**config.mk**
```make
export PLATFORM = asap7
export DESIGN_NAME = uart_rx_monitor
export DESIGN_NICKNAME = d
export VERILOG_FILES = /design/src/rtl/uart_rx_monitor.sv
export SDC_FILE = /design/constraint.sdc
export NUM_CORES = 1
export LEC_CHECK = 0
export BUFFER_PORTS_ARGS = -buffer_cell BUFx2_ASAP7_75t_R
export CELL_PAD_IN_SITES_DETAIL_PLACEMENT = 1
export CELL_PAD_IN_SITES_GLOBAL_PLACEMENT = 2
export CORE_MARGIN = 2
export CORE_UTILIZATION = 41
export CORNER = BC
export DETAILED_ROUTE_END_ITERATION = 8
export PLACE_DENSITY_LB_ADDON = 0.15
export SYNTH_ARGS = -nofsm -noshare
export SYNTH_HDL_FRONTEND = slang
export SYNTH_SLANG_ARGS = --single-unit
```
**constraint.sdc**
```tcl
# times in ps, capacitances in fF
create_clock -name clk -period 220 [get_ports clk]
set_input_delay 33 -clock clk [delete_from_list [all_inputs] [get_ports clk]]
set_output_delay 33 -clock clk [all_outputs]
set_load 1 [all_outputs]
```
**src/rtl/uart_rx_monitor.sv**
```systemverilog
// uart_rx_monitor: oversampled mid-bit UART receiver with start-glitch rejection and framing check.
// Define UART_RX_PARITY_EN to add a parity bit after the data bits.
module uart_rx_monitor #(
  parameter int CLKS_PER_BIT = 16,
  parameter int DATA_BITS    = 8,
  parameter int STOP_BITS    = 1,
  parameter int PARITY_ODD   = 0
) (
  input  logic                 clk,
  input  logic                 rst_n,
  input  logic                 uart_rx,
  output logic [DATA_BITS-1:0] rx_data,
  output logic                 rx_valid,
  output logic                 frame_err,
  output logic                 parity_err,
  output logic                 busy
);
  localparam int H  = CLKS_PER_BIT / 2;
  localparam int CW = $clog2(CLKS_PER_BIT);
  localparam logic [CW-1:0] CNT_MID = CW'(H - 1);
  localparam logic [CW-1:0] CNT_END = CW'(CLKS_PER_BIT - 1);
  localparam logic [3:0] LAST_DATA = 4'(DATA_BITS - 1);
  localparam logic [3:0] LAST_STOP = 4'(STOP_BITS - 1);
  localparam logic [2:0] IDLE  = 3'd0;
  localparam logic [2:0] START = 3'd1;
  localparam logic [2:0] DATA  = 3'd2;
  localparam logic [2:0] STOP  = 3'd4;
  localparam logic [2:0] BRK   = 3'd5;
`ifdef UART_RX_PARITY_EN
  localparam logic [2:0] PARITY     = 3'd3;
  localparam logic [2:0] AFTER_DATA = PARITY;
  logic par_bit;
`else
  localparam logic [2:0] AFTER_DATA = STOP;
  assign parity_err = 1'b0;
`endif
  logic                 rx_m, rx_s;
  logic [2:0]           state;
  logic [CW-1:0]        cnt;
  logic [3:0]           bit_cnt;
  logic [DATA_BITS-1:0] shreg;
  logic                 tick_end;
  assign tick_end = cnt == CNT_END;
  assign busy     = state != IDLE;
  always_ff @(posedge clk or negedge rst_n)
    if (!rst_n) begin
      rx_m      <= 1'b1;
      rx_s      <= 1'b1;
      state     <= IDLE;
      cnt       <= '0;
      bit_cnt   <= '0;
      shreg     <= '0;
      rx_data   <= '0;
      rx_valid  <= 1'b0;
      frame_err <= 1'b0;
`ifdef UART_RX_PARITY_EN
      par_bit    <= 1'b0;
      parity_err <= 1'b0;
`endif
    end else begin
      rx_m      <= uart_rx;
      rx_s      <= rx_m;
      rx_valid  <= 1'b0;
      frame_err <= 1'b0;
`ifdef UART_RX_PARITY_EN
      parity_err <= 1'b0;
`endif
      case (state)
        IDLE: begin
          cnt     <= '0;
          bit_cnt <= '0;
          if (!rx_s) state <= START;
        end
        START:
          if (cnt == CNT_MID) begin
            cnt   <= '0;
            state <= rx_s ? IDLE : DATA;
          end else cnt <= cnt + 1'b1;
        DATA:
          if (tick_end) begin
            cnt   <= '0;
            shreg <= {rx_s, shreg[DATA_BITS-1:1]};
            bit_cnt <= bit_cnt == LAST_DATA ? '0 : bit_cnt + 1'b1;
            if (bit_cnt == LAST_DATA) state <= AFTER_DATA;
          end else cnt <= cnt + 1'b1;
`ifdef UART_RX_PARITY_EN
        PARITY:
          if (tick_end) begin
            cnt     <= '0;
            par_bit <= rx_s;
            state   <= STOP;
          end else cnt <= cnt + 1'b1;
`endif
        STOP:
          if (tick_end) begin
            cnt <= '0;
            // a low stop sample aborts at once; the remaining stop bits are not awaited
            if (!rx_s) begin
              frame_err <= 1'b1;
              bit_cnt   <= '0;
              state     <= BRK;
            end else if (bit_cnt == LAST_STOP) begin
              rx_data  <= shreg;
              rx_valid <= 1'b1;
              bit_cnt  <= '0;
              state    <= IDLE;
`ifdef UART_RX_PARITY_EN
              parity_err <= par_bit ^ (^shreg) ^ 1'(PARITY_ODD);
`endif
            end else bit_cnt <= bit_cnt + 1'b1;
          end else cnt <= cnt + 1'b1;
        BRK:
          if (rx_s) state <= IDLE;
        default: state <= IDLE;
      endcase
    end
endmodule

```
Yosys cells after proc, flatten, opt, wreduce, memory -nomap -nowiden
Index checks and enable logic that the tools add are counted.
Storage, ports and cells
  register bits after elaboration: 31
  input port bits: 3
  output and inout port bits: 12
  logic and storage cells: 61
Cells by class
  eq/ne operators: 14
  $add $sub $neg: 2
  reductions and logical operators: 10
  muxes and demuxes: 26
Operators with widths (count)
  4-bit 2-to-1 mux: 7
  3-bit 2-to-1 mux: 8
  4-bit one-hot mux with 3 select lines: 2
  3-bit one-hot mux with 5 select lines: 1
  2-bit != test, second input constant: 6
  3-bit nonzero test: 3
  4-bit by 1-bit adder with 4-bit output, second input constant: 2
  4-bit by 3-bit equality test with 1-bit output, second input constant: 2
  1-bit 2-to-1 mux: 7
  7-bit AND reduction: 1
  3-bit equality test, second input constant: 2
  4-bit equality test, second input constant: 1
  4-bit zero test: 1
  4-bit AND reduction: 1
  3-bit by 1-bit equality test with 1-bit output, second input constant: 1
  3-bit by 2-bit equality test with 1-bit output, second input constant: 1
  3-bit zero test: 1
  3-bit != test, second input constant: 1
  3-bit AND reduction: 1
  2-bit 2-to-1 mux: 1
  2-bit AND reduction: 1
  2-bit OR reduction: 1

Longest topological paths before layout
Gate-level depths: netlist of the first run.
  depth in word-level cells: 5
  depth in mapped cells: 6
  gate-level depth less buffers: 4

Least setup slack after synthesis of the first run
No wires, ideal clock.
  kind: register to register
  start: register cnt[0]
  end: register shreg[7]
  setup time: 15.2 ps
  cell stages (with the launch flop): 6
  slack: 44.2 ps
  data arrival time: 160.7 ps
  buffers on the path: 1
  clock period less this slack: 175.8 ps
  data required time: 204.8 ps
  cell sequence: DFFASRHQNx1 OR4x1 OR4x1 BUFx3 AND2x2 AOI21x1
Between the ends
  word-level cells in the longest chain between the ends: 2
RTL lines
  from (decl): RTL line 39  | logic [CW-1:0] cnt;
  from (signal assigned): RTL line 78  | end else cnt <= cnt + 1'b1;
  from (signal assigned): RTL line 85  | end else cnt <= cnt + 1'b1;
  from (signal assigned): RTL line 111  | end else cnt <= cnt + 1'b1;
  4-bit equality test: RTL line 43  | assign tick_end = cnt == CNT_END;
  2-bit AND reduction (no line)
  to (signal assigned): RTL line 82  | shreg <= {rx_s, shreg[DATA_BITS-1:1]};
  to (decl): RTL line 41  | logic [DATA_BITS-1:0] shreg;
Every way passes these cells.
A chain may end at the register's enable or synchronous reset.

Worst setup path in the final report of the first run
  start: register cnt[0]
  end: register shreg[2]
The elaborated chain is that of the path after synthesis.

==> results.md, run 1 <==
* First-pass GRT wire length at 799 um
* Post-cts sizing count at 0
* Final min period at 196 ps
* Placer Congestion at 0.560
* Die width at 11.7 um
* Share of cells above drive strength 1 at 0.336
* M4 usage at 0.0158
* ANT cells at 0
* Design area at 28.8 um^2
* Global route overflow at 0
* CTS root buf: BUFx2
* WL/cell at 1.75 um
* Post-route setup TNS at 0 ps
* Post-synth top flop: DFFASRHQNx1
* Worst stage delay on the critical path at 58 ps
* GRT M3 Usage at 0.0952
* Bufs on Longest Clock Path at 2
* Peak supply drop at 3990 uV
* Final core occ at 0.518
* Worst Skew at 2.99 ps
* Power Density at 27,200 nW/um^2
* Top-area cell type share of the netlist area at 0.484
* Cell taking the most area after synthesis: DFFASRHQNx1
* Worst min-delay path category: in -> reg
* # fillers at 402
* Most frequent cells after synthesis: DFFASRHQNx1 (31), INVx1 (22), AND2x2 (16), AOI21x1 (16), OA21x2 (12)
* F_max at 5.10 GHz
* Final setup fails at 0
* Status: completed
* Hold-critical path depth at 2
* Worst EP arrival at 220 ps
* Depth of the worst register-to-register path at 4
* Ys async rst share at 1.00
* Num ports at 15
* Max Cap Viol at 0
* FF+latch count, synth at 31
* Fin Hold WS at 3.19 ps
* Max-slew headroom at 0.784
* Drt pass-1 iters at 4
* CTS sink cnt at 31
* Unrepaired setup endpoints after global routing: false
* Yosys cell types at 32
* Yosys Warn Count at 1
* Startpoint types: flop
* Count leader, synth: DFFASRHQNx1
* Endpoints failing hold at 0
* Mean Syn Cell Area at 0.149 um^2
* Die span in y at 11.7 um
* Final Cycle Share at 0.892
* Final wirelength at 470 um
* Initial DRC count at 56
* Leakage at 13.3 nW
* Clock Latency Late Sink at 38 ps
* Worst Path Max Fanout at 9
* DIE AREA at 137 um^2
* Final Max Tran Viols at 0
* CP max-delay cell: DFFASRHQNx1
* Area contributors post-synth: DFFASRHQNx1 (48%), AOI21x1 (7.7%), AND2x2 (5.8%)
* Via count at 1,631
* Vias in the first global route at 1,609
* Most used cell, CP: OR4x1
* CTS Buf Count at 5
* Rows at 27
* Grt M2 use at 0.0964
* Crit end category: flop
* CP Class: reg -> reg
* Nets@finish at 216
* Slew @ Worst Pin at 69.0 ps
* Post-Syn Instances at 163
* CTS H-Tree Depth at 2
* Buffers on Ports at 13
* CTS tree: built
* Clock transition at path regs at 23 ps
* Vias per cell at 6.09
* Post-DP HPWL at 368 um
* Synthesis-to-layout area growth at 18.5%
* Mapped Area at 24.3 um^2
* Critical path data required time at 244 ps
* Antenna-violating nets left at 0
* Critical path, cell by cell: OR4x1, OR4x1, AND2x2, AOI21x1
* DRC viols at 0
* Gr busiest metal: M2
* Total power draw at 781 uW
* Placed Area at 27.8 um^2
* Core area at 55.5 um^2
* Total GRT Usage at 0.0451
* Initial Util at 0.437
* Register area share after synthesis at 0.484
* Largest net degree at the start of global routing at 20
worst max-delay path, delay by kind of cell, from the launching register on:
family          cells  cell delay [ps]
simple gates        3              113
flops               1               58
compound gates      1                9
logic make-up (layout without fill, tap and decap cells):
| group | Yosys count | count (layout) | share of synthesized area |
|---|---|---|---|
| AO/OA/AOI/OAI | 51 | 51 | 0.243 |
| AND/OR/NAND/NOR | 47 | 47 | 0.183 |
| flip-flops | 31 | 31 | 0.484 |
| buffers and inverters | 30 | 51 | 0.0751 |
| adder cells (fa/ha/maj) | 2 | 2 | 0.0108 |
| other | 2 | 32 | 0.00360 |
placed cells by master (no fill, tap or decap), types with 2 or more instances in the layout:
cell type and n:
NOR2x1 11, DFFASRHQNx1 31, OA21x2 12, AND2x2 16, NAND3x1 2, OR2x2 2
OA211x2 5, OA222x2 2, TIEHIx1 31, AO221x2 2, AO21x1 5, AOI21x1 16
AND3x1 4, BUFx3 6, AO32x1 2, NAND2x1 3, INVx1 22, OAI21x1 4
BUFx2 20, OR4x1 4, MAJx2 2
power breakdown:
group / leakage [nW] / internal, mW / switching (mW)
Sequential: 3.28 / 0.216 / 0.0590
Clock: 0.647 / 0.0838 / 0.0761
Combinational: 9.35 / 0.172 / 0.175
Total: 13.3 / 0.471 / 0.310
metal layers:
layer  routed length [um]  up-vias  part of all wire
M1                      -      621                 -
M2                    180      936              0.38
M3                    248       63              0.53
M4                     32       11             0.068
M5                      8        0             0.017
M6                      0        0                 0
M7                      0        -                 0
final cells by class:
class                      instances  area (um^2)  area share
multi-input combinational        100         10.6       0.369
tap                               54         1.57      0.0547
tie                               32         1.40      0.0487
sequential                        31         11.8       0.409
clock inverter                     1       0.0729     0.00253
timing repair buffer              21         1.62      0.0563
clock buffer                       7        0.773      0.0269
inverter                          22        0.962      0.0335
stage by stage:
step	instances	setup slack [ps]
after detailed placement	258	28.1
after global placement	258	29.8
after CTS	267	23.4
after floorplan	193	44.2
after global routing	268	16.7
final	268	23.8
registers in the layout (all words and copies together), names as in the netlist:
signal / count
frame_err: 1
shreg: 8
rx_valid: 1
rx_m: 1
bit_cnt: 4
rx_data: 8
cnt: 4
state: 3
rx_s: 1
worst paths after layout:
kind | slack [ps] | endpoint | start
worst max-delay path | 24 | shreg[2] | cnt[0]
worst min-delay path | 3 | rx_m | uart_rx
worst max register to register | 24 | shreg[2] | cnt[0]
min in group asynchronous | 12 | bit_cnt[2] | rst_n
worst min register to register | 32 | rx_s | rx_m
max in group asynchronous | 158 | shreg[6] | rst_n
repair_timing:
action,in CTS,in global routing
endpoints found under the hold margin,1,3
setup buffers,0,0
hold buffers,1,1
No activity file was read; power rests on OpenSTA's default activity.
==> inputs of run 2 (changes only) <==
--- a/config.mk
+++ b/config.mk
@@ -5,7 +5,7 @@
 export SDC_FILE = /design/constraint.sdc
 export NUM_CORES = 1
 export LEC_CHECK = 0
-export BUFFER_PORTS_ARGS = -buffer_cell BUFx2_ASAP7_75t_R
+export BUFFER_PORTS_ARGS = -buffer_cell BUFx4_ASAP7_75t_R
 export CELL_PAD_IN_SITES_DETAIL_PLACEMENT = 1
 export CELL_PAD_IN_SITES_GLOBAL_PLACEMENT = 2
 export CORE_MARGIN = 2
@@ -13,6 +13,7 @@
 export CORNER = BC
 export DETAILED_ROUTE_END_ITERATION = 8
 export PLACE_DENSITY_LB_ADDON = 0.15
+export SKIP_CTS_REPAIR_TIMING = 1
 export SYNTH_ARGS = -nofsm -noshare
 export SYNTH_HDL_FRONTEND = slang
 export SYNTH_SLANG_ARGS = --single-unit
==> run 2 against run 1 <==
  * Sequential power is 1% higher
  * Flip-flop and latch count unchanged
  * Die area did not move
  * Non-clock buffer count down 1
  * Cell count is 0.75% lower
  * Critical path type is now reg -> out
  * Critical endpoint is now busy
  * Largest cell class unchanged
==> results.md, run 2 (synthesis gave the netlist of run 1 again) <==
* Status: completed
* Antenna-violating nets left at 0 (unchanged)
* Crit end category: output port
* Initial DRC count at 53 (-5.4%)
* Slew @ Worst Pin at 69.7 ps (+0.699 ps)
* CTS tree: built
* Placer Congestion at 0.531 (-5.2%)
* Worst min-delay path category: in -> async
* Final Cycle Share at 0.906 (+0.0144)
* CP Class: reg -> out
* Bufs on Longest Clock Path at 2 (unchanged)
* Final Max Tran Viols at 0 (unchanged)
* Leakage at 13.8 nW (+3.9%)
* CTS Buf Count at 5 (unchanged)
* Worst Path Max Fanout at 7 (-2)
* Final wirelength at 465 um (-1.1%)
* R2R Path Start: cnt[0]
* Depth of the worst register-to-register path at 4 (unchanged)
* Setup crit start: state[0]
* Nets@finish at 215 (-0.46%)
* Core area at 55.5 um^2 (unchanged)
* Post-DP HPWL at 353 um (-3.8%)
* Rows at 27 (unchanged)
* Setup ws final at 20.6 ps (-3.16 ps)
* Post-route setup TNS at 0 ps (unchanged)
* Startpoint types: flop
* Flop pwr share at 0.359 (+0.008)
* Total power draw at 779 uW (-0.35%)
* Clock Latency Late Sink at 37 ps (about the same)
* Buffers on Ports at 13 (unchanged)
* Share of cells above drive strength 1 at 0.330 (-0.00626)
* Dpl ws at 30.0 ps (+1.83 ps)
* Die span in y at 11.7 um (unchanged)
* Final min period at 199 ps (+3.16 ps)
* Worst Skew at 2.63 ps (-0.358 ps)
* Worst EP arrival at 166 ps (-54 ps)
* Comb pwr share at 0.444 (about the same)
* Vias in the first global route at 1,646 (+2.3%)
* Power Density at 26,800 nW/um^2 (-1.1%)
* ANT cells at 0 (unchanged)
* F_max at 5.02 GHz (-1.6%)
* Unrepaired setup endpoints after global routing: false
* Pint at 472 uW (+0.11%)
* Max-slew headroom at 0.782 (-0.00218)
* Peak supply drop at 6390 uV (+60%)
* Switching share of power at 0.394 (-0.00277)
* DRC viols at 0 (unchanged)
* Total GRT Usage at 0.0442 (-0.000881)
* Initial Util at 0.437 (unchanged)
* CTS root buf: BUFx2
* Largest net degree at the start of global routing at 32 (+60%)
* Drt pass-1 iters at 3 (-1)
* Clock power share at 0.197 (-0.008)
* WL/cell at 1.75 um (-0.32%)
* CTS H-Tree Depth at 2 (unchanged)
* Max Cap Viol at 0 (unchanged)
* Final core occ at 0.522 (+0.00420)
* Largest regs: rx_data (8), shreg (8)
* Fin Hold WS at 4.41 ps (+1.23 ps)
* Die width at 11.7 um (unchanged)
* Num ports at 15 (unchanged)
* Global route overflow at 0 (unchanged)
* First-pass GRT wire length at 796 um (-0.38%)
* Most frequent cells in the layout: DFFASRHQNx1 (31), TIEHIx1 (31), INVx1 (22)
* Sw Pwr at 307 uW (-1.0%)
* Critical path data required time at 187 ps (-57 ps)
* CTS sink cnt at 31 (unchanged)
* Via count at 1,653 (+1.3%)
* Vias per cell at 6.21 (+2.1%)
* Clock transition at path regs at 21 ps (about the same)
* Final setup fails at 0 (unchanged)
* Synthesis-to-layout area growth at 19.5%
* Endpoints failing hold at 0 (unchanged)
* DIE AREA at 137 um^2 (unchanged)
[run 2: cell types whose count changed in the layout (fill, tap and decap cells not counted)]
| cell | before | now |
|---|---|---|
| INVx3 | 1 | 0 |
| BUFx2 | 20 | 6 |
| BUFx4 | 0 | 13 |
[run 2: worst paths after layout]
| path | endpoint | slack, ps |
|---|---|---|
| worst max-delay path | busy | 21 |
| worst max register to register | shreg[1] | 25 |
| worst min-delay path | bit_cnt[2] | 4 |
| min in group clk | rx_m | 9 |
| max in group asynchronous | rx_s | 179 |
| worst min register to register | rx_s | 32 |
[run 2: area by class of cell]
cell class | instances | area (um^2)
inverter | 22 | 0.962
tie | 32 | 1.40
multi-input combinational | 100 | 10.6
sequential | 31 | 11.8
fill | 382 | 26.5
tap | 54 | 1.57
timing repair buffer | 20 | 1.92
clock buffer | 7 | 0.773
[run 2: critical path: stages, from the launching register on]
cell	delay, ps
DFFASRHQNx1	62
BUFx3	27
NAND3x1	17
BUFx4	23
[run 2: metrics by stage]
step | instance area (um^2) | cells
after detailed placement | 28.2 | 258
after CTS | 28.9 | 265
after floorplan | 25.6 | 193
after global routing | 29.0 | 266
final | 29.0 | 266
after global placement | 28.2 | 258
[run 2: power by group through the flow]
stage / logic (mW) / clock network, mW / registers [mW]
CTS: 0.346 / 0.155 / 0.279
global placement: 0.339 / 0 / 0.282
detailed placement: 0.345 / 0 / 0.284
finish: 0.346 / 0.153 / 0.279
global route: 0.363 / 0.161 / 0.283
floorplan: 0.327 / 0 / 0.265
[run 2: layer usage]
layer / up-vias / global-route usage / wire length, um
M6: 0 / 0 / 0
M1: 618 / - / -
M2: 966 / 0.0962 / 189
M4: 13 / 0.0175 / 28
M5: 0 / 0.00929 / 7
M7: - / 0 / 0
M3: 56 / 0.0912 / 239
==> inputs of run 3 (changes only) <==
--- a/config.mk
+++ b/config.mk
@@ -9,8 +9,9 @@
 export CELL_PAD_IN_SITES_DETAIL_PLACEMENT = 1
 export CELL_PAD_IN_SITES_GLOBAL_PLACEMENT = 2
 export CORE_MARGIN = 2
-export CORE_UTILIZATION = 41
+export CORE_UTILIZATION = 42
 export CORNER = BC
+export CTS_BUF_LIST = BUFx8_ASAP7_75t_R
 export DETAILED_ROUTE_END_ITERATION = 8
 export PLACE_DENSITY_LB_ADDON = 0.15
 export SKIP_CTS_REPAIR_TIMING = 1
==> run 3 against run 2 <==
  * First-iteration DRC count up 43%
  * Power up 4.5%
  * Cell count unchanged
  * Clock skew down 0.93 ps
==> results.md, run 3 (synthesis gave the netlist of run 1 again) <==
* Status: completed
* Crit end category: output port
* Worst Path Max Fanout at 8 (+1)
* Final core occ at 0.534 (+0.0112)
* Depth of the worst register-to-register path at 4 (unchanged)
* DRC viols at 0 (unchanged)
* Largest net degree at the start of global routing at 32 (unchanged)
* CP top delay family: flip-flops
* Initial DRC count at 76 (+43%)
* Worst EP arrival at 164 ps (-3 ps)
* Initial Util at 0.444 (+0.00629)
* Die width at 11.6 um (-0.79%)
* Num ports at 15 (unchanged)
* Slew @ Worst Pin at 75.0 ps (+5.29 ps)
* Final min period at 197 ps (-2.67 ps)
* Post-DP HPWL at 339 um (-4.1%)
* Die span in y at 11.6 um (-0.79%)
* Startpoint types: flop
* Final wirelength at 450 um (-3.2%)
* Via count at 1,624 (-1.8%)
* R2R setup slack at 28 ps (+3 ps)
* Largest regs: rx_data (8), shreg (8)
* Max Cap Viol at 0 (unchanged)
* Core area at 54.7 um^2 (-1.4%)
* DRT M2 WL at 182 um (-3.7%)
* CP Class: reg -> out
* Unrepaired setup endpoints after global routing: false
* Leakage at 13.9 nW (+0.89%)
* Bufs on Longest Clock Path at 2 (unchanged)
* Vias in the first global route at 1,511 (-8.2%)
* First-pass GRT wire length at 738 um (-7.3%)
* CTS Buf Count at 5 (unchanged)
* Global route overflow at 0 (unchanged)
* Final setup fails at 0 (unchanged)
* Setup ws final at 23.3 ps (+2.67 ps)
* Total GRT Usage at 0.0415 (-0.00275)
* R2R Path Start: cnt[0]
* Worst min-delay path category: in -> async
* DIE AREA at 135 um^2 (-1.6%)
* Final Cycle Share at 0.894 (-0.0121)
* Power Density at 27,900 nW/um^2 (+3.7%)
* # fillers at 387 (+1.3%)
* CTS tree: built
* Final Max Tran Viols at 0 (unchanged)
* M4 wire len at 32 um (+14%)
* CTS sink cnt at 31 (unchanged)
* Total power draw at 813 uW (+4.5%)
* Antenna-violating nets left at 0 (unchanged)
* Crit path buf inv count at 2 (unchanged)
* Max-slew headroom at 0.766 (-0.0165)
* Vias per cell at 6.11 (-1.8%)
* F_max at 5.08 GHz (+1.4%)
* M3 Wirelength at 230 um (-3.8%)
* CTS H-Tree Depth at 2 (unchanged)
* Placer Congestion at 0.561 (+5.7%)
* ANT cells at 0 (unchanged)
* Post-route setup TNS at 0 ps (unchanged)
* Capture point of the worst reg-to-reg path: shreg[4]
* CTS root buf: BUFx8
* Drt pass-1 iters at 4 (+1)
* Buffers on Ports at 13 (unchanged)
* Most frequent cells in the layout: DFFASRHQNx1 (31), TIEHIx1 (31), INVx1 (23)
* Rows at 27 (unchanged)
* Clock transition at path regs at 11 ps (-10 ps)
* Dpl ws at 29.5 ps (-0.432 ps)
* Critical path data required time at 187 ps (about the same)
* CP max-delay cell: DFFASRHQNx1
* Storage element area at 11.8 um^2 (unchanged)
* Endpoints failing hold at 0 (unchanged)
* Share of cells above drive strength 1 at 0.325 (-0.00472)
* Multi-input logic area at 10.6 um^2 (unchanged)
* Worst stage delay on the critical path at 60 ps (-2 ps)
* Worst Skew at 1.69 ps (-0.932 ps)
* Nets@finish at 214 (-0.47%)
* Peak supply drop at 5390 uV (-16%)
* Synthesis-to-layout area growth at 20.3%
* Clock Latency Late Sink at 35 ps (about the same)
* WL/cell at 1.69 um (-3.2%)
* Critical path, cell by cell: BUFx3, NAND3x1, BUFx4
## run 3: changes by cell type in the layout (fill, tap and decap cells not counted), sizes merged
cell,before,now
BUF,27,24
INV,22,25
## run 3: per-stage QoR
stage	cells	cell area (um^2)	hold slack [ps]
global route	266	29.2	4.57
CTS	265	29.1	1.01
detailed placement	257	28.1	32.0
floorplan	193	25.6	7.21
finish	266	29.2	5.18
global placement	257	28.1	32.2
## run 3: worst max-delay path by stage
stage | from | endpoint | slack (ps) | cells past startpoint
floorplan | cnt[0] | shreg[7] | 44 | 5
global placement | cnt[0] | shreg[2] | 32 | 4
detailed placement | cnt[0] | shreg[4] | 30 | 4
CTS | state[0] | busy | 23 | 3
global route | state[0] | busy | 18 | 3
finish | state[0] | busy | 23 | 3
## run 3: area by class of cell
type                            count  share of cell area
Sequential cell                    31               0.402
Multi-Input combinational cell    100               0.363
Timing Repair Buffer               19              0.0629
Tap cell                           54              0.0539
Tie cell                           32              0.0479
Inverter                           22              0.0330
Clock buffer                        5              0.0300
Clock inverter                      3             0.00649
## run 3: report_power, final
group          switching, mW  leakage [nW]  internal [mW]  total, mW
Sequential            0.0648          3.28          0.217      0.282
Combinational          0.169          9.76          0.174      0.343
Clock                 0.0802         0.875          0.108      0.189
Total                  0.314          13.9          0.500      0.813
## run 3: layer usage
layer,part of all wire,track usage,up-vias
M2,0.40,0.0967,929
M3,0.51,0.0831,67
M1,-,-,617
M7,0,0,-
M5,0.011,0.00814,0
M4,0.071,0.0129,11
M6,0,0,0
